This design was run with a modified .lib file in place of the original IHP SG13G2 PDK's. Gate delays, capacitances and power were changed (see the excerpt below), so these are not the results of the original IHP SG13G2. The PDK's .lef, .gds and wire RC files are unchanged.

==> config.mk <==
export PLATFORM = ihp-sg13g2
export DESIGN_NAME = xor_serial_arb_v
export DESIGN_NICKNAME = d
export VERILOG_FILES = /design/src/rtl/xor_serial_arb_v.sv
export SDC_FILE = /design/constraint.sdc
export NUM_CORES = 1
export LEC_CHECK = 0
export BUFFER_PORTS_ARGS = -buffer_cell sg13g2_buf_1
export CORE_MARGIN = 20
export CORE_UTILIZATION = 59
export DETAILED_ROUTE_END_ITERATION = 6
export LIB_FILES = /design/modified/sg13g2_stdcell_typ_1p20V_25C.lib
export PLACE_DENSITY = 0.95
export SLEW_MARGIN = 10
export SYNTH_ARGS = -nofsm -noshare
export SYNTH_HDL_FRONTEND = slang
export SYNTH_SLANG_ARGS = --single-unit
==> constraint.sdc <==
create_clock -name i_clk -period 1.4 [get_ports i_clk]
set_input_delay 0.21 -clock i_clk [delete_from_list [all_inputs] [get_ports i_clk]]
set_output_delay 0.21 -clock i_clk [all_outputs]
set_load 0.02 [all_outputs]
==> src/rtl/xor_serial_arb_v.sv <==
// ---------------------------------------------------------------------------
// xor_serial_arb_v
//
// Two-requester, round-robin arbitrated bit-serial XOR engine. The winning
// requester's operands are captured on the grant edge. They are then pushed
// LSB-first through a single shared 1-bit XOR2 cell, one bit per clock. The
// full result appears after WIDTH shift cycles. One operation completes every
// WIDTH+2 cycles.
//
// Ports
//   i_clk              clock, all state on the rising edge
//   i_rst              synchronous active-high reset
//   i_req0 / i_req1    level requests, held until granted
//   i_a0, i_b0         requester 0 operands
//   i_a1, i_b1         requester 1 operands
//   o_gnt0 / o_gnt1    one-cycle grant pulses (operands captured)
//   o_busy             high while the engine is not idle
//   o_result           A ^ B of the last completed operation (held)
//   o_valid            one-cycle pulse when o_result/o_owner update
//   o_owner            requester index of the last completed operation
// ---------------------------------------------------------------------------

// Team 1-bit XOR2 cell, the only XOR in the datapath.
module XOR2_v (
    input  logic a,
    input  logic b,
    output logic y
);
    assign y = a ^ b;
endmodule

module xor_serial_arb_v #(
    parameter int WIDTH = 8
) (
    input  logic             i_clk,
    input  logic             i_rst,
    input  logic             i_req0,
    input  logic [WIDTH-1:0] i_a0,
    input  logic [WIDTH-1:0] i_b0,
    input  logic             i_req1,
    input  logic [WIDTH-1:0] i_a1,
    input  logic [WIDTH-1:0] i_b1,
    output logic             o_gnt0,
    output logic             o_gnt1,
    output logic             o_busy,
    output logic [WIDTH-1:0] o_result,
    output logic             o_valid,
    output logic             o_owner
);

    localparam int CW = (WIDTH > 1) ? $clog2(WIDTH) : 1;
    localparam logic [CW-1:0] LAST_BIT = CW'(WIDTH - 1);

    typedef enum logic [1:0] {
        IDLE  = 2'd0,
        SHIFT = 2'd1,
        DONE  = 2'd2
    } state_t;

    state_t           state_q, state_d;
    logic [WIDTH-1:0] a_sh_q, a_sh_d;
    logic [WIDTH-1:0] b_sh_q, b_sh_d;
    logic [WIDTH-1:0] acc_q, acc_d;
    logic [WIDTH-1:0] result_q, result_d;
    logic [CW-1:0]    cnt_q, cnt_d;
    logic             last_q, last_d;     // requester served most recently
    logic             cur_q, cur_d;       // requester of the running operation
    logic             owner_q, owner_d;
    logic             gnt0_q, gnt0_d;
    logic             gnt1_q, gnt1_d;
    logic             busy_q, busy_d;
    logic             valid_q, valid_d;

    logic             xor_bit;
    logic             winner;
    logic [WIDTH-1:0] acc_next;

    XOR2_v u_xor2 (
        .a (a_sh_q[0]),
        .b (b_sh_q[0]),
        .y (xor_bit)
    );

    // Result bits enter at the MSB end, so after WIDTH shifts bit 0 of the
    // operands has travelled down to bit 0 of the accumulator.
    generate
        if (WIDTH == 1) begin : g_acc_w1
            assign acc_next = xor_bit;
        end else begin : g_acc_wn
            assign acc_next = {xor_bit, acc_q[WIDTH-1:1]};
        end
    endgenerate

    // On a tie the requester that was not served last wins; a single
    // request always wins.
    assign winner = (i_req0 && i_req1) ? ~last_q : i_req1;

    always_comb begin
        state_d  = state_q;
        a_sh_d   = a_sh_q;
        b_sh_d   = b_sh_q;
        acc_d    = acc_q;
        result_d = result_q;
        cnt_d    = cnt_q;
        last_d   = last_q;
        cur_d    = cur_q;
        owner_d  = owner_q;
        gnt0_d   = 1'b0;
        gnt1_d   = 1'b0;
        valid_d  = 1'b0;

        case (state_q)
            IDLE: begin
                if (i_req0 || i_req1) begin
                    state_d = SHIFT;
                    a_sh_d  = winner ? i_a1 : i_a0;
                    b_sh_d  = winner ? i_b1 : i_b0;
                    cnt_d   = '0;
                    last_d  = winner;
                    cur_d   = winner;
                    gnt0_d  = ~winner;
                    gnt1_d  = winner;
                end
            end
            SHIFT: begin
                acc_d  = acc_next;
                a_sh_d = a_sh_q >> 1;
                b_sh_d = b_sh_q >> 1;
                cnt_d  = cnt_q + CW'(1);
                if (cnt_q == LAST_BIT) begin
                    state_d  = DONE;
                    result_d = acc_next;
                    owner_d  = cur_q;
                    valid_d  = 1'b1;
                end
            end
            DONE: begin
                state_d = IDLE;
            end
            default: begin
                state_d = IDLE;
            end
        endcase

        busy_d = (state_d != IDLE);
    end

    always_ff @(posedge i_clk) begin
        if (i_rst) begin
            state_q  <= IDLE;
            a_sh_q   <= '0;
            b_sh_q   <= '0;
            acc_q    <= '0;
            result_q <= '0;
            cnt_q    <= '0;
            last_q   <= 1'b1;    // requester 0 wins the first tie
            cur_q    <= 1'b0;
            owner_q  <= 1'b0;
            gnt0_q   <= 1'b0;
            gnt1_q   <= 1'b0;
            busy_q   <= 1'b0;
            valid_q  <= 1'b0;
        end else begin
            state_q  <= state_d;
            a_sh_q   <= a_sh_d;
            b_sh_q   <= b_sh_d;
            acc_q    <= acc_d;
            result_q <= result_d;
            cnt_q    <= cnt_d;
            last_q   <= last_d;
            cur_q    <= cur_d;
            owner_q  <= owner_d;
            gnt0_q   <= gnt0_d;
            gnt1_q   <= gnt1_d;
            busy_q   <= busy_d;
            valid_q  <= valid_d;
        end
    end

    assign o_gnt0   = gnt0_q;
    assign o_gnt1   = gnt1_q;
    assign o_busy   = busy_q;
    assign o_result = result_q;
    assign o_valid  = valid_q;
    assign o_owner  = owner_q;

endmodule

==> ihp-sg13g2_excerpts/config.mk <==
# Some lines of ihp-sg13g2/config.mk
# The design's config.mk overrides what is set with ?=.
export DONT_USE_CELLS += \
sg13g2_lgcp_1 \
sg13g2_sighold \
sg13g2_slgcp_1 \
sg13g2_dfrbp_2
export CORE_MARGIN ?= 17.5
export PLACE_DENSITY ?= 0.65
export MIN_ROUTING_LAYER    ?= Metal2
export MAX_ROUTING_LAYER    ?= Metal5
==> ihp-sg13g2_excerpts/tech.lef <==
# Some lines of ihp-sg13g2/lef/sg13g2_tech.lef
LAYER Metal2
  TYPE ROUTING ;
  DIRECTION VERTICAL ;
  PITCH 0.48 ;
  WIDTH 0.20 ;
END Metal2
LAYER Metal3
  TYPE ROUTING ;
  DIRECTION HORIZONTAL ;
  PITCH 0.42 ;
  WIDTH 0.20 ;
END Metal3
LAYER Metal4
  TYPE ROUTING ;
  DIRECTION VERTICAL ;
  PITCH 0.48 ;
  WIDTH 0.20 ;
END Metal4
LAYER Metal5
  TYPE ROUTING ;
  DIRECTION HORIZONTAL ;
  PITCH 0.42 ;
  WIDTH 0.20 ;
END Metal5
# Some lines of ihp-sg13g2/lef/sg13g2_stdcell.lef
SITE CoreSite
  CLASS CORE ;
  SIZE 0.48 BY 3.78 ;
END CoreSite
==> ihp-sg13g2_excerpts/setRC.tcl <==
# Some lines of ihp-sg13g2/setRC.tcl
# kohm/um and pF/um, for estimates until the routed wires are extracted.
set_layer_rc -layer Metal2 -resistance 2.53519E-03 -capacitance 1.69121E-04
set_layer_rc -layer Metal3 -resistance 1.54329E-03 -capacitance 1.82832E-04
set_layer_rc -layer Metal4 -resistance 6.31424E-04 -capacitance 1.66454E-04
set_layer_rc -layer Metal5 -resistance 6.84051E-04 -capacitance 8.57431E-05
set_wire_rc -signal -resistance 2.07259E-03 -capacitance 1.73072E-04
set_wire_rc -clock -resistance 2.48603E-03 -capacitance 1.44812E-04
==> ihp-sg13g2_excerpts/modified/cells.lib <==
/* modified .lib: these are not the original PDK's values */
/* An excerpt, not the whole library; the values are the modified ones that the flow read. It holds,
   for a selection of cell families, the type with the most total area after synthesis (run 1). Some
   cells of the worst setup path after layout (run 1) are included. Delay tables are given for some
   arcs of that path, cut to the rows and columns near its slews and loads. The other tables are
   samples, cut to their first index points. Everything else is left out. */
/* /design/modified/sg13g2_stdcell_typ_1p20V_25C.lib (modified) */
library (sg13g2_stdcell_typ_1p20V_25C) {
  delay_model : table_lookup;
  capacitive_load_unit (1,pf);
  leakage_power_unit : "1pW";
  time_unit : "1ns";
  voltage_unit : "1V";
  nom_voltage : 1.2;
  power_lut_template (POWER_7x7ds1) {
    variable_1 : input_transition_time;
    variable_2 : total_output_net_capacitance;
  }
  lu_table_template (TIMING_DELAY_7x7ds1) {
    variable_1 : input_net_transition;
    variable_2 : total_output_net_capacitance;
  }
  power_lut_template (passive_POWER_7x1ds1) {
    variable_1 : input_transition_time;
  }
  cell (sg13g2_a21oi_1) {
    area : 9.072;
    cell_leakage_power : 122.49;
    pin (Y) {
      direction : "output";
      function : "!((A1*A2)+B1)";
      timing () {
        related_pin : "A1";
        timing_sense : negative_unate;
        timing_type : combinational;
        cell_rise (TIMING_DELAY_7x7ds1) {
          index_1 ("0.0186, 0.0966");
          index_2 ("0.001, 0.0234");
          values ( \
            "0.0520703, 0.19836", \
            "0.0806391, 0.23439" \
          );
        }
      }
    }
    pin (A1) {
      direction : "input";
      capacitance : 0.0029235;
    }
    pin (A2) {
      direction : "input";
      capacitance : 0.00295801;
    }
    pin (B1) {
      direction : "input";
      capacitance : 0.00279194;
    }
  }
  cell (sg13g2_and2_1) {
    area : 9.072;
    cell_leakage_power : 147.243;
    pin (X) {
      direction : "output";
      function : "(A*B)";
      timing () {
        related_pin : "A";
        timing_sense : positive_unate;
        timing_type : combinational;
        cell_rise (TIMING_DELAY_7x7ds1) {
          index_1 ("0.0186, 0.0966");
          index_2 ("0.001, 0.0234, 0.039");
          values ( \
            "0.0457453, 0.0932066, 0.123362", \
            "0.0679562, 0.116089, 0.146192" \
          );
        }
      }
    }
    pin (A) {
      direction : "input";
      capacitance : 0.0021866;
    }
    pin (B) {
      direction : "input";
      capacitance : 0.00218106;
    }
  }
  cell (sg13g2_buf_1) {
    area : 7.2576;
    pin (X) {
      direction : "output";
      function : "A";
      timing () {
        related_pin : "A";
        timing_sense : positive_unate;
        timing_type : combinational;
        cell_rise (TIMING_DELAY_7x7ds1) {
          index_1 ("0.0966, 0.174, 0.3294");
          index_2 ("0.001, 0.0234, 0.039");
          values ( \
            "0.0929312, 0.167135, 0.21602", \
            "0.116243, 0.191272, 0.240064", \
            "0.148857, 0.227028, 0.275728" \
          );
        }
      }
    }
    pin (A) {
      direction : "input";
      capacitance : 0.00224076;
    }
  }
  cell (sg13g2_buf_2) {
    area : 9.072;
    cell_leakage_power : 194.253;
    pin (X) {
      direction : "output";
      function : "A";
      timing () {
        related_pin : "A";
        timing_sense : positive_unate;
        timing_type : combinational;
        cell_rise (TIMING_DELAY_7x7ds1) {
          index_1 ("0.174, 0.3294");
          index_2 ("0.001, 0.0468");
          values ( \
            "0.131861, 0.21328", \
            "0.171127, 0.257283" \
          );
        }
      }
    }
    pin (A) {
      direction : "input";
      capacitance : 0.00259307;
    }
  }
  cell (sg13g2_dfrbpq_1) {
    area : 48.9888;
    cell_leakage_power : 980.191;
    pin (Q) {
      direction : "output";
      function : "IQ";
      timing () {
        related_pin : "CLK";
        timing_sense : non_unate;
        timing_type : rising_edge;
        cell_rise (TIMING_DELAY_7x7ds1) {
          index_1 ("0.0186, 0.0966, 0.174");
          index_2 ("0.0234, 0.039");
          values ( \
            "0.230418, 0.275467", \
            "0.27009, 0.315259", \
            "0.29666, 0.341818" \
          );
        }
      }
    }
    pin (CLK) {
      direction : "input";
      capacitance : 0.00218805;
      internal_power () {
        rise_power (passive_POWER_7x1ds1) {
          index_1 ("0.0186, 0.0966");
          values ( \
            "0.0131457, 0.012686" \
          );
        }
      }
    }
    pin (D) {
      direction : "input";
      capacitance : 0.0011215;
    }
    pin (RESET_B) {
      direction : "input";
      capacitance : 0.00401846;
    }
    ff (IQ,IQN) {
      clear : "RESET_B'";
      clocked_on : "CLK";
      next_state : "D";
    }
  }
  cell (sg13g2_inv_1) {
    area : 5.4432;
    cell_leakage_power : 97.655;
    pin (Y) {
      direction : "output";
      function : "!(A)";
      timing () {
        related_pin : "A";
        timing_sense : negative_unate;
        timing_type : combinational;
        cell_rise (TIMING_DELAY_7x7ds1) {
          index_1 ("0.0186, 0.0966");
          index_2 ("0.001, 0.0234");
          values ( \
            "0.0148066, 0.0611258", \
            "0.02868, 0.0917129" \
          );
        }
      }
    }
    pin (A) {
      direction : "input";
      capacitance : 0.00212191;
    }
  }
  cell (sg13g2_mux2_1) {
    area : 18.144;
    cell_leakage_power : 347.338;
    pin (X) {
      direction : "output";
      function : "(!S*A0)+(S*A1)";
      timing () {
        related_pin : "A0";
        timing_sense : positive_unate;
        timing_type : combinational;
        cell_rise (TIMING_DELAY_7x7ds1) {
          index_1 ("0.0186, 0.0966");
          index_2 ("0.001, 0.0234");
          values ( \
            "0.055989, 0.106037", \
            "0.081157, 0.13144" \
          );
        }
      }
      internal_power () {
        related_pin : "S";
        rise_power (POWER_7x7ds1) {
          index_1 ("0.0186, 0.0966");
          index_2 ("0.001, 0.0234");
          values ( \
            "0.00789679, 0.00822791", \
            "0.00781732, 0.00813166" \
          );
        }
      }
    }
    pin (A0) {
      direction : "input";
      capacitance : 0.00283616;
    }
    pin (A1) {
      direction : "input";
      capacitance : 0.0029423;
    }
    pin (S) {
      direction : "input";
      capacitance : 0.00515132;
    }
  }
  cell (sg13g2_nand2_1) {
    area : 7.2576;
    cell_leakage_power : 163.304;
    pin (Y) {
      direction : "output";
      function : "!(A*B)";
      timing () {
        related_pin : "B";
        timing_sense : negative_unate;
        timing_type : combinational;
        cell_fall (TIMING_DELAY_7x7ds1) {
          index_1 ("0.0186, 0.0966");
          index_2 ("0.001, 0.0234");
          values ( \
            "0.0308536, 0.112794", \
            "0.0525311, 0.145253" \
          );
        }
      }
      internal_power () {
        related_pin : "B";
        rise_power (POWER_7x7ds1) {
          index_1 ("0.0186, 0.0966");
          index_2 ("0.001, 0.0234, 0.039");
          values ( \
            "0.00166879, 0.00179501, 0.0017739", \
            "0.00153828, 0.00167855, 0.001683" \
          );
        }
      }
    }
    pin (A) {
      direction : "input";
      capacitance : 0.00265506;
    }
    pin (B) {
      direction : "input";
      capacitance : 0.00273987;
    }
  }
  cell (sg13g2_nor2_1) {
    area : 7.2576;
    cell_leakage_power : 183.261;
    pin (Y) {
      direction : "output";
      function : "!(A+B)";
    }
    pin (A) {
      direction : "input";
      capacitance : 0.00231092;
    }
    pin (B) {
      direction : "input";
      capacitance : 0.00221849;
    }
  }
  cell (sg13g2_nor2b_1) {
    area : 9.072;
    pin (Y) {
      direction : "output";
      function : "!(A+!B_N)";
      timing () {
        related_pin : "B_N";
        timing_sense : positive_unate;
        timing_type : combinational;
        cell_rise (TIMING_DELAY_7x7ds1) {
          index_1 ("0.0966, 0.174, 0.3294");
          index_2 ("0.0234, 0.039, 0.0648");
          values ( \
            "0.220396, 0.304162, 0.442284", \
            "0.240615, 0.324351, 0.462573", \
            "0.269879, 0.35381, 0.492062" \
          );
        }
      }
    }
    pin (A) {
      direction : "input";
      capacitance : 0.00222184;
    }
    pin (B_N) {
      direction : "input";
      capacitance : 0.00172211;
    }
  }
  cell (sg13g2_o21ai_1) {
    area : 9.072;
    cell_leakage_power : 148.169;
    pin (Y) {
      direction : "output";
      function : "!((A1+A2)*B1)";
      timing () {
        related_pin : "A1";
        timing_sense : negative_unate;
        timing_type : combinational;
        cell_rise (TIMING_DELAY_7x7ds1) {
          index_1 ("0.0186, 0.0966");
          index_2 ("0.001, 0.0234, 0.039");
          values ( \
            "0.0621626, 0.207973, 0.307815", \
            "0.0886739, 0.23811, 0.338215" \
          );
        }
      }
    }
    pin (A1) {
      direction : "input";
      capacitance : 0.00266352;
    }
    pin (A2) {
      direction : "input";
      capacitance : 0.00263907;
    }
    pin (B1) {
      direction : "input";
      capacitance : 0.00253561;
    }
  }
  cell (sg13g2_or2_1) {
    area : 9.072;
    cell_leakage_power : 167.747;
    pin (X) {
      direction : "output";
      function : "(A+B)";
      timing () {
        related_pin : "A";
        timing_sense : positive_unate;
        timing_type : combinational;
        cell_rise (TIMING_DELAY_7x7ds1) {
          index_1 ("0.0186, 0.0966");
          index_2 ("0.001, 0.0234");
          values ( \
            "0.0462207, 0.10032", \
            "0.0766949, 0.131223" \
          );
        }
      }
    }
    pin (A) {
      direction : "input";
      capacitance : 0.00283906;
    }
    pin (B) {
      direction : "input";
      capacitance : 0.00264169;
    }
  }
  cell (sg13g2_tiehi) {
    area : 7.2576;
    cell_leakage_power : 59.8081;
    pin (L_HI) {
      direction : "output";
      function : "1";
    }
  }
  cell (sg13g2_xnor2_1) {
    area : 14.5152;
    cell_leakage_power : 331.104;
    pin (Y) {
      direction : "output";
      function : "!(A^B)";
      timing () {
        related_pin : "A";
        timing_sense : non_unate;
        timing_type : combinational;
        cell_rise (TIMING_DELAY_7x7ds1) {
          index_1 ("0.0186, 0.0966, 0.174");
          index_2 ("0.001, 0.0234");
          values ( \
            "0.0511323, 0.17523", \
            "0.0770215, 0.205468", \
            "0.0931044, 0.231585" \
          );
        }
      }
    }
    pin (A) {
      direction : "input";
      capacitance : 0.00466609;
    }
    pin (B) {
      direction : "input";
      capacitance : 0.0042233;
    }
  }
}
(results with the modified .lib)
The excerpt's cells in the synthesized netlist (run 1)
Instances and area
  dfrbpq_1: count 43, area of all instances 2106.5 um2
  nand2_1: count 46, area of all instances 333.8 um2
  mux2_1: count 16, area of all instances 290.3 um2
  a21oi_1: count 30, area of all instances 272.2 um2
  o21ai_1: count 16, area of all instances 145.2 um2
  nor2_1: count 13, area of all instances 94.3 um2
  buf_2: count 6, area of all instances 54.4 um2
  buf_1: count 5, area of all instances 36.3 um2
  and2_1: count 3, area of all instances 27.2 um2
  nor2b_1: count 2, area of all instances 18.1 um2
  or2_1: count 2, area of all instances 18.1 um2
  xnor2_1: count 1, area of all instances 14.5 um2
  tiehi: count 1, area of all instances 7.3 um2
  inv_1: count 1, area of all instances 5.4 um2
  other types (15): count 36, area of all instances 460.8 um2
  total: count 221, area of all instances 3884.6 um2

Slew, load and delay along the final worst setup path (run 1)
Loads are pin plus wire capacitance. Wire resistance can move a delay away from a plain table lookup.
Start of the path
  kind: reg-to-reg
  launch clock arrival: 0.2530 ns
Arcs
  dfrbpq_1: arc CLK -> Q, edge in and out rise -> rise, input wire delay 0.0000 ns, input slew 0.0439 ns, output load 0.0384 pF, arc delay 0.2859 ns
  nor2b_1: arc B_N -> Y, edge in and out rise -> rise, input wire delay 0.0010 ns, input slew 0.1671 ns, output load 0.0330 pF, arc delay 0.2899 ns
  buf_2: arc A -> X, edge in and out rise -> rise, input wire delay 0.0004 ns, input slew 0.2618 ns, output load 0.0356 pF, arc delay 0.2172 ns
  buf_1: arc A -> X, edge in and out rise -> rise, input wire delay 0.0005 ns, input slew 0.0967 ns, output load 0.0142 pF, arc delay 0.1365 ns
  nand2_1: arc B -> Y, edge in and out rise -> fall, input wire delay 0.0002 ns, input slew 0.0750 ns, output load 0.0065 pF, arc delay 0.0684 ns
  a21oi_1: arc A1 -> Y, edge in and out fall -> rise, input wire delay 0.0001 ns, input slew 0.0492 ns, output load 0.0025 pF, arc delay 0.0733 ns
End of the path
  data arrival time: 1.3264 ns
  required time: 1.5218 ns
  slack: 0.1954 ns

(results with the modified .lib)
==> flow_summary_export.csv, run 1 <==
group,metric,value,unit
run_status,status,"completed",
place,hpwlAfterDp,5610,um
timing,final.setup.tns,0,ns
routing,routedLengthmetal2,4230,um
clock_network,cts_tree,"done",
timing,timing.hold.ws,0.222,ns
grt,groute.usage.overall,0.0729,
setup_path,timing.critical_path.cells,"nor2b_1 > buf_2 > buf_1 > nand2_1 > a21oi_1",
clock_network,hold_fix_buffers_cts,0,
timing,fin_crit_sh,0.860,
routing,route.detailed.wl_per_inst,21.9,um
layout,leading_cell_type_in_the_layout_fill_and_taps_excluded,"buf_1",
timing,worstMarginPinSlew,0.262,ns
clock_network,clock-root-buffer,"buf_4",
setup_path,critical-path-max-stage-delay,0.29,ns
hold_path,min-delay-path-class,"input port to flip-flop",
yosys,synth_area_per_cell,17.6,um2
routing,route.metal3.wl,2700,um
layout,diodes,0,
place,routabilityCongestion,0.523,
die,tap_cells,0,
power,share_clk_of_total_power,0.187,
clock_network,cts.sink_count,43,
setup_path,worst_setup_path_start_kind,"flip-flop",
grt,wire_length_of_the_first_global_routing_pass,11600,um
setup_path,crit_path_end_kind,"flip-flop",
layout,layout_common_cells,"71 x buf_1, 46 x nand2_1, 43 x dfrbpq_1, 43 x tiehi, 30 x a21oi_1",
timing,rsz0062_at_grt,"false",
timing,fmaxAchievable,830,MHz
yosys,synthesis.instances,221,
setup_path,required,1.52,ns
die,io_pins,49,
die,fp-row-count,20,
routing,drt_first_iter_violations,100,
routing,via_count,1805,
layout,fraction_of_layout_cells_with_a_size_suffix_above_1,0.0424,
timing,setup_viol_count_final,0,
power,p_per_area,583,nW/um2
grt,number_of_global_route_vias_before_repair,1849,
setup_path,timing.critical_path.slowest_stage_cell,"dfrbpq_1",
timing,clock_skew,0.00312,ns
die,initial_cell_density_of_the_core,0.637,
setup_path,maximum_fanout_along_the_worst_path,8,
clock_network,cts_max_path_buffers,2,
die,core_area,6100,um2
grt,largest_net_degree_at_the_start_of_global_routing,9,
die,die_height,121,um
grt,grt.overflow.total,0,
power,cellLeakagePower,141,nW
yosys,netlist_area,3880,um2
power,power.sequential.fraction,0.753,
setup_path,startpoint_of_the_lowest_slack_register_to_register_path,"state_q[0]$_SDFF_PP0_",
clock_network,number_of_buffers_created_by_cts,9,
clock_network,postCtsSetupBuffers,0,
flow_run,max_cap_violations,0,
die,die_outline_area,14700,um2
clock_network,cts.repair.resized,0,
routing,postRouteAntennaNets,0,
layout,final_cell_area,4700,um2
layout,finalNetCount,363,
place,dpl-instance-area,4530,um2
setup_path,cp.arrival,1.33,ns
routing,remaining_drc_errors,0,
setup_path,rr_endpoint,"acc_q[3]$_SDFFE_PP0P_",
routing,viasPerCell,5.47,
timing,layout_setup_ws,0.195,ns
place,port-buffer-count,48,
clock_network,number_of_h_tree_branching_levels,3,
timing,timing.final.hold_violations,0,
yosys,synth-warning-count,1,
timing,slew_headroom,0.896,
yosys,seq_area_frac_synth,0.542,
power,switching_share,0.127,
power,pwr-share-comb,0.060,
setup_path,setup.worst_path.class,"flip-flop to flip-flop",
yosys,netlist-cell-type-count,29,
clock_network,clkLatencyLatePin,0.26,ns
layout,areaGrowthSynthToFinish,20.9,%
routing,wl_metal4,304,um
die,fp.dieW,121,um
setup_path,setup.reg_to_reg.worst_slack,0.20,ns
timing,final_period_minus_worst_setup_slack,1.20,ns
power,max-vdd-ir-drop,0.00473,V
place,detailedPlace.worstSlack,0.249,ns
yosys,synth.ff_latch_count,43,
routing,drt_first_pass_iters,4,
hold_path,min_from,"i_req1",
routing,route.final.wire_length,7230,um
power,net_switching_power_of_the_design,347,uW
hold_path,timing.hold.worst_endpoint,"o_gnt1$_SDFF_PP0_",
clock_network,clk_pin_slew,0.04,ns
timing,report.final.slew_viol_count,0,
hold_path,timing.hold.worst_path_depth,3,
setup_path,worst_case_reg_to_reg_path_depth,5,
timing,drv_fanout,0,
power,p_int,2.39,mW
grt,antenna_violations_before_repair,0,
## flip-flops by register name, indices dropped and copies added, names as in the netlist
register / flops
a_sh_q: 8
b_sh_q: 8
o_result: 8
acc_q: 7
cnt_q: 3
state_q: 2
cur_q: 1
last_q: 1
o_busy: 1
o_gnt0: 1
o_gnt1: 1
o_owner: 1
o_valid: 1
## worst max path at each step
stage | end | slack [ns] | cells after the start | from
finish | acc_q[3]$_SDFFE_PP0P_ | 0.20 | 5 | state_q[0]$_SDFF_PP0_
global route | acc_q[2]$_SDFFE_PP0P_ | 0.11 | 5 | state_q[0]$_SDFF_PP0_
CTS | acc_q[3]$_SDFFE_PP0P_ | 0.22 | 5 | state_q[0]$_SDFF_PP0_
detailed placement | b_sh_q[0]$_SDFFE_PP0P_ | 0.25 | 6 | i_req0
global placement | acc_q[1]$_SDFFE_PP0P_ | 0.29 | 5 | state_q[0]$_SDFF_PP0_
floorplan | b_sh_q[1]$_SDFFE_PP0P_ | 0.47 | 6 | i_req0
## layout make-up
class / count / area, um2
sequential: 43 / 2110
multi-input combinational: 161 / 1610
fill: 257 / 1400
timing repair buffer: 68 / 497
tie: 43 / 312
clock buffer: 14 / 167
inverter: 1 / 5.44
## per-stage QoR
stage	power [mW]	cells	utilization
CTS	2.75	330	0.770
finish	2.74	330	0.770
floorplan	2.20	263	-
global route	2.82	330	0.770
global placement	2.24	316	0.743
detailed placement	2.25	316	0.743
## layer usage
layer | GRT usage | part of all wire
Metal5 | 0 | 0
Metal4 | 0.00197 | 0.042
Metal3 | 0.0942 | 0.37
Metal2 | 0.211 | 0.58
## power by group through the flow
stage	combinational, mW	sequential (mW)	clock [mW]
floorplan	0.112	2.08	0
global placement	0.152	2.08	0
detailed placement	0.159	2.09	0
CTS	0.161	2.06	0.527
global route	0.185	2.06	0.576
finish	0.164	2.06	0.512
## logic make-up after synthesis
| group | share of synthesized area |
|---|---|
| compound gates | 0.165 |
| xor+xnor | 0.00747 |
| buf+inv | 0.0420 |
| flops | 0.542 |
| mux | 0.0747 |
| other cells | 0.00187 |
| simple gates | 0.166 |
## critical path: cells and delay by family, from the launching register on
kind,cells,cell delay [ns]
simple gates,2,0.36
flops,1,0.29
compound gates,1,0.07
buf+inv,2,0.36
## Yosys cell counts (all sizes together)
master / count / share of area
nand2: 46 / 0.086
dfrbpq: 43 / 0.54
a21oi: 30 / 0.070
a21o: 16 / 0.052
mux2: 16 / 0.075
o21ai: 16 / 0.037
buf: 15 / 0.041
nor2: 14 / 0.027
and2: 3 / 0.0070
nor3: 3 / 0.0089
a22oi: 2 / 0.0056
and3: 2 / 0.0065
nand2b: 2 / 0.0047
nor2b: 2 / 0.0047
nor4: 2 / 0.0084
or2: 2 / 0.0047
inv: 1 / 0.0014
nand3: 1 / 0.0023
nand3b: 1 / 0.0033
nand4: 1 / 0.0028
tiehi: 1 / 0.0019
xnor2: 1 / 0.0037
xor2: 1 / 0.0037
Power figures use the tool's default switching activity.
==> run 2, diff against run 1 <==
- CELL_PAD_IN_SITES_DETAIL_PLACEMENT: default -> 1
- CELL_PAD_IN_SITES_GLOBAL_PLACEMENT: default -> 1
- CORE_UTILIZATION: 59 -> 47
(results with the modified .lib)
==> run 2 against run 1 <==
Sequential share of layout area is 0.052 points lower. First-iteration DRC count is 3.0% lower. Clock power is 0.8% higher. Worst setup slack better by 0.015 ns. Critical endpoint is now b_sh_q[0]$_SDFFE_PP0P_.
==> flow_summary_export.csv, run 2 (synthesized netlist as in run 1, its figures left out) <==
group,metric,value,unit
run_status,status,"completed",
timing,report.final.slew_viol_count,0,
timing,fin_crit_sh,0.850,
routing,drt_first_iter_violations,97,
routing,route.detailed.wl_per_inst,22.6,um
timing,final.setup.tns,0,ns
clock_network,number_of_buffers_created_by_cts,9,
place,dpl-instance-area,4530,um2
clock_network,number_of_h_tree_branching_levels,3,
hold_path,min-delay-path-class,"input port to flip-flop",
power,cellLeakagePower,216,nW
layout,diodes,0,
grt,antenna_violations_before_repair,0,
place,routabilityCongestion,0.524,
timing,slew_headroom,0.853,
layout,fraction_of_layout_cells_with_a_size_suffix_above_1,0.0424,
setup_path,worst_setup_path_start_kind,"flip-flop",
timing,setup_viol_count_final,0,
layout,fill_count,534,
setup_path,crit_path_end_kind,"flip-flop",
clock_network,clock-root-buffer,"buf_4",
timing,final_period_minus_worst_setup_slack,1.19,ns
die,fp-row-count,23,
flow_run,max_cap_violations,0,
layout,final_cell_area,4700,um2
layout,final_core_density,0.596,
clock_network,cts_max_path_buffers,2,
timing,clock_skew,0.00927,ns
layout,layout_common_cells,"71 x buf_1, 46 x nand2_1, 43 x dfrbpq_1, 43 x tiehi, 30 x a21oi_1",
timing,timing.hold.ws,0.222,ns
clock_network,cts.repair.resized,0,
die,fp.dieW,131,um
die,io_pins,49,
grt,largest_net_degree_at_the_start_of_global_routing,9,
place,hpwlAfterDp,5930,um
clock_network,hold_fix_buffers_cts,0,
timing,worstMarginPinSlew,0.368,ns
routing,route.final.wire_length,7440,um
routing,postRouteAntennaNets,0,
timing,fmaxAchievable,841,MHz
clock_network,cts_tree,"done",
routing,remaining_drc_errors,0,
timing,timing.final.hold_violations,0,
setup_path,timing.critical_path.max_delay_family,"simple AND/OR/NAND/NOR gates",
grt,groute.usage.overall,0.0629,
place,detailedPlace.worstSlack,0.140,ns
grt,grt.overflow.total,0,
setup_path,timing.critical_path.cells,"nor4_2 > buf_1 > a21o_1",
setup_path,setup.worst_path.class,"flip-flop to flip-flop",
die,tap_cells,0,
setup_path,timing.critical_path.slowest_stage_cell,"nor4_2",
timing,drv_fanout,0,
timing,rsz0062_at_grt,"false",
die,core_area,7890,um2
layout,areaGrowthSynthToFinish,21.0,%
setup_path,cp.arrival,1.32,ns
clock_network,cts.sink_count,43,
grt,wire_length_of_the_first_global_routing_pass,12200,um
setup_path,required,1.53,ns
place,port-buffer-count,48,
power,p_per_area,583,nW/um2
setup_path,critical-path-max-stage-delay,0.36,ns
setup_path,path_buf_inv,1,
die,initial_cell_density_of_the_core,0.493,
clock_network,clk_pin_slew,0.05,ns
clock_network,postCtsSetupBuffers,0,
routing,viasPerCell,5.36,
layout,leading_cell_type_in_the_layout_fill_and_taps_excluded,"buf_1",
layout,finalNetCount,363,
setup_path,maximum_fanout_along_the_worst_path,8,
routing,drt_first_pass_iters,4,
clock_network,clkLatencyLatePin,0.26,ns
die,die_outline_area,17100,um2
timing,layout_setup_ws,0.210,ns
power,max-vdd-ir-drop,0.00328,V
die,die_height,131,um
routing,via_count,1770,
grt,number_of_global_route_vias_before_repair,1898,
run 2: cell count changes in the layout (fill, tap and decap cells not counted):
cell / delta
buf_2: -1
buf_4: +1
run 2: metrics by stage:
step / cells / total power [mW]
CTS: 330 / 2.76
floorplan: 263 / 2.20
global placement: 316 / 2.24
global route: 330 / 2.83
finish: 330 / 2.74
detailed placement: 316 / 2.25
run 2: cell type report:
type / instances / area (um2) / area share
Inverter: 1 / 5.44 / 0.00116
Timing Repair Buffer: 68 / 503 / 0.107
Multi-Input combinational cell: 161 / 1610 / 0.342
Tie cell: 43 / 312 / 0.0664
Sequential cell: 43 / 2110 / 0.448
Clock buffer: 14 / 167 / 0.0355
run 2: metal layers:
layer | wire [um] | vias to the layer above | global-route usage | part of all wire
Metal4 | 149 | 0 | 0 | 0.020
Metal5 | 0 | - | 0 | 0
Metal3 | 3150 | 21 | 0.0917 | 0.42
Metal2 | 4150 | 790 | 0.170 | 0.56
Metal1 | - | 959 | - | -
run 2: power by group:
part           internal (mW)  switching (mW)  total (mW)
sequential              2.04          0.0200        2.06
combinational         0.0738          0.0909       0.165
clock                  0.275           0.241       0.516
run 2: path summary, 6_finish.rpt:
| check | startpoint | endpoint | slack [ns] | cells past startpoint |
|---|---|---|---|---|
| setup reg to reg | state_q[0]$_SDFF_PP0_ | b_sh_q[0]$_SDFFE_PP0P_ | 0.21 | 3 |
| hold reg to reg | o_result[3]$_SDFFE_PP0P_ | o_result[3]$_SDFFE_PP0P_ | 0.30 | 2 |
| hold / removal | i_a0[6] | a_sh_q[6]$_SDFFE_PP0P_ | 0.22 | 3 |
| setup / recovery | state_q[0]$_SDFF_PP0_ | b_sh_q[0]$_SDFFE_PP0P_ | 0.21 | 3 |
run 2: tightest hold or removal path: stages:
cell and delay, ns:
buf_1 0.06, mux2_1 0.06, a21o_1 0.10
==> run 3, diff against run 2 <==
- ABC_AREA: default -> 1
- CORE_UTILIZATION: 47 -> 39
- PLACE_DENSITY: 0.95 -> 0.86
- clock period: 1.4 -> 1 ns (I/O delays scaled with it)
(results with the modified .lib)
==> run 3 against run 2 <==
Clock power increased by 41%. Wire length increased by 12%. Area after synthesis increased by 9.8%. Maximum frequency up 33%. Hold slack worse by 0.11 ns. Highest routed layer unchanged. Worst setup slack got worse by 0.11 ns. Synthesized cell count up 31%. Register-to-register slack lost 0.11 ns. Largest cell class unchanged. Die area up 22%. Sequential power up 47%. Global-route usage decreased by 0.75 points. Power rose by 54%.
==> flow_summary_export.csv, run 3 <==
group,metric,value,unit
place,port-buffer-count,48,
die,io_pins,49,
layout,areaGrowthSynthToFinish,17.7,%
place,dpl-instance-area,4840,um2
clock_network,number_of_h_tree_branching_levels,3,
grt,wire_length_of_the_first_global_routing_pass,13200,um
die,fp-row-count,26,
setup_path,crit_path_end_kind,"flip-flop",
yosys,netlist_area,4260,um2
timing,rsz0062_at_grt,"false",
clock_network,clkLatencyLatePin,0.26,ns
timing,final.setup.tns,0,ns
hold_path,min-delay-path-class,"input port to flip-flop",
routing,viasPerCell,4.99,
timing,fin_crit_sh,0.898,
layout,layout.cells.non_filler,403,
timing,report.final.slew_viol_count,0,
timing,clock_skew,0.00777,ns
grt,number_of_global_route_vias_before_repair,2107,
layout,finalNetCount,436,
timing,layout_setup_ws,0.102,ns
routing,via_count,2012,
clock_network,clock-root-buffer,"buf_4",
layout,diodes,0,
clock_network,clk_pin_slew,0.05,ns
routing,drt_first_iter_violations,100,
power,share_clk_of_total_power,0.173,
power,pwr-share-comb,0.110,
yosys,synth.ff_latch_count,43,
power,power.sequential.fraction,0.717,
yosys,post_synth_most_frequent_cells,"57 x nand2_1, 43 x dfrbpq_1, 35 x nand3_1",
grt,grt.overflow.total,0,
place,detailedPlace.worstSlack,0.0690,ns
routing,route.detailed.wl_per_inst,20.7,um
setup_path,cp.arrival,1.03,ns
yosys,yosys-top-cells-area,"dfrbpq_1 49%, nand2_1 9.7%, nand3_1 7.4%",
routing,postRouteAntennaNets,0,
power,cellLeakagePower,351,nW
clock_network,cts_tree,"done",
yosys,post-synth-top-area-cell,"dfrbpq_1",
clock_network,cts_max_path_buffers,2,
layout,final_cell_area,5020,um2
clock_network,number_of_buffers_created_by_cts,9,
yosys,synth_area_per_cell,14.8,um2
routing,remaining_drc_errors,0,
grt,largest_net_degree_at_the_start_of_global_routing,9,
routing,drt_first_pass_iters,4,
yosys,synth_most_common_cell,"nand2_1",
timing,fmaxAchievable,1110,MHz
timing,worstMarginPinSlew,0.240,ns
grt,antenna_violations_before_repair,0,
timing,setup_viol_count_final,0,
power,switching_share,0.160,
timing,final_period_minus_worst_setup_slack,0.898,ns
power,max-vdd-ir-drop,0.0117,V
place,dpl.cell_count,388,
die,tap_cells,0,
yosys,synthDominantCellAreaShare,0.494,
layout,fraction_of_layout_cells_with_a_size_suffix_above_1,0.0844,
setup_path,maximum_fanout_along_the_worst_path,8,
power,p_per_area,841,nW/um2
die,die_height,145,um
run_status,status,"completed",
yosys,netlist-cell-type-count,25,
die,core_area,10200,um2
layout,leading_cell_type_in_the_layout_fill_and_taps_excluded,"buf_1",
timing,drv_fanout,0,
setup_path,setup.worst_path.class,"flip-flop to flip-flop",
place,hpwlAfterDp,6800,um
grt,groute.usage.overall,0.0554,
power,net_switching_power_of_the_design,676,uW
flow_run,max_cap_violations,0,
place,routabilityCongestion,0.526,
timing,slew_headroom,0.904,
setup_path,worst_setup_path_start_kind,"flip-flop",
routing,route.final.wire_length,8350,um
clock_network,cts.sink_count,43,
timing,timing.final.hold_violations,0,
die,initial_cell_density_of_the_core,0.417,
yosys,ys.flop_type,"dfrbpq_1",
yosys,synthesis.instances,289,
layout,layout_common_cells,"68 x buf_1, 57 x nand2_1, 43 x dfrbpq_1, 43 x tiehi, 35 x nand3_1",
setup_path,required,1.13,ns
power,p_int,3.54,mW
die,fp.dieW,145,um
yosys,synth-warning-count,1,
die,die_outline_area,20900,um2
yosys,seq_area_frac_synth,0.494,
layout,final_core_density,0.490,
## run 3: stage by stage
| step | hold WS (ns) | total power, mW |
|---|---|---|
| 5_1_grt | 0.0949 | 4.39 |
| 2_1_floorplan | 0.261 | 3.43 |
| 6_report | 0.111 | 4.22 |
| 3_3_place_gp | 0.278 | 3.49 |
| 3_5_place_dp | 0.282 | 3.52 |
| 4_1_cts | 0.0995 | 4.25 |
## run 3: critical path, stage by stage, from the launching register on
cell	delay, ns
dfrbpq_1	0.19
nand2b_2	0.14
buf_1	0.15
buf_2	0.15
o21ai_1	0.10
a21oi_1	0.05
## run 3: power by group through the flow
stage          logic, mW  clock network (mW)  registers, mW
2_1_floorplan      0.373                   0           3.05
3_3_place_gp       0.433                   0           3.06
3_5_place_dp       0.456                   0           3.07
4_1_cts            0.461               0.761           3.03
5_1_grt            0.530               0.825           3.03
6_report           0.463               0.730           3.03
## run 3: logic make-up (layout without fill, tap and decap cells)
group	count (synthesis)	in the layout	synth area share
other	1	43	0.00170
AOI/OAI and AO/OA	28	28	0.0613
DFF	43	43	0.494
and+or+nand+nor	173	173	0.339
buffers and inverters	43	115	0.101
xor gates and xnor gates	1	1	0.00340
## run 3: layer usage
layer,part of all wire,global-route usage,wire (um),vias to the layer above
Metal5,0,0,0,-
Metal4,0.022,0,181,0
Metal3,0.42,0.0866,3500,28
Metal2,0.56,0.142,4670,861
Metal1,-,-,-,1123
## run 3: what timing repair did
item,CTS,global route
setup buffers,0,1
setup endpoints to repair,0,2
gates resized for setup,0,1
hold buffers,0,0
## run 3: area by class of cell
| cell class | instances | area [um2] |
|---|---|---|
| clock buffer | 14 | 167 |
| fill | 772 | 5220 |
| inverter | 31 | 189 |
| multi-input combinational | 202 | 1720 |
| sequential | 43 | 2110 |
| tie | 43 | 312 |
| timing repair buffer | 70 | 526 |
## run 3: final timing paths
kind / cells past startpoint / start / end / slack (ns)
min: 4 / i_b1[1] / b_sh_q[1]$_SDFFE_PP0P_ / 0.11
max: 5 / state_q[1]$_SDFF_PP0_ / acc_q[3]$_SDFFE_PP0P_ / 0.10
min reg2reg: 2 / o_result[4]$_SDFFE_PP0P_ / o_result[4]$_SDFFE_PP0P_ / 0.30
max reg2reg: 5 / state_q[1]$_SDFF_PP0_ / acc_q[3]$_SDFFE_PP0P_ / 0.10
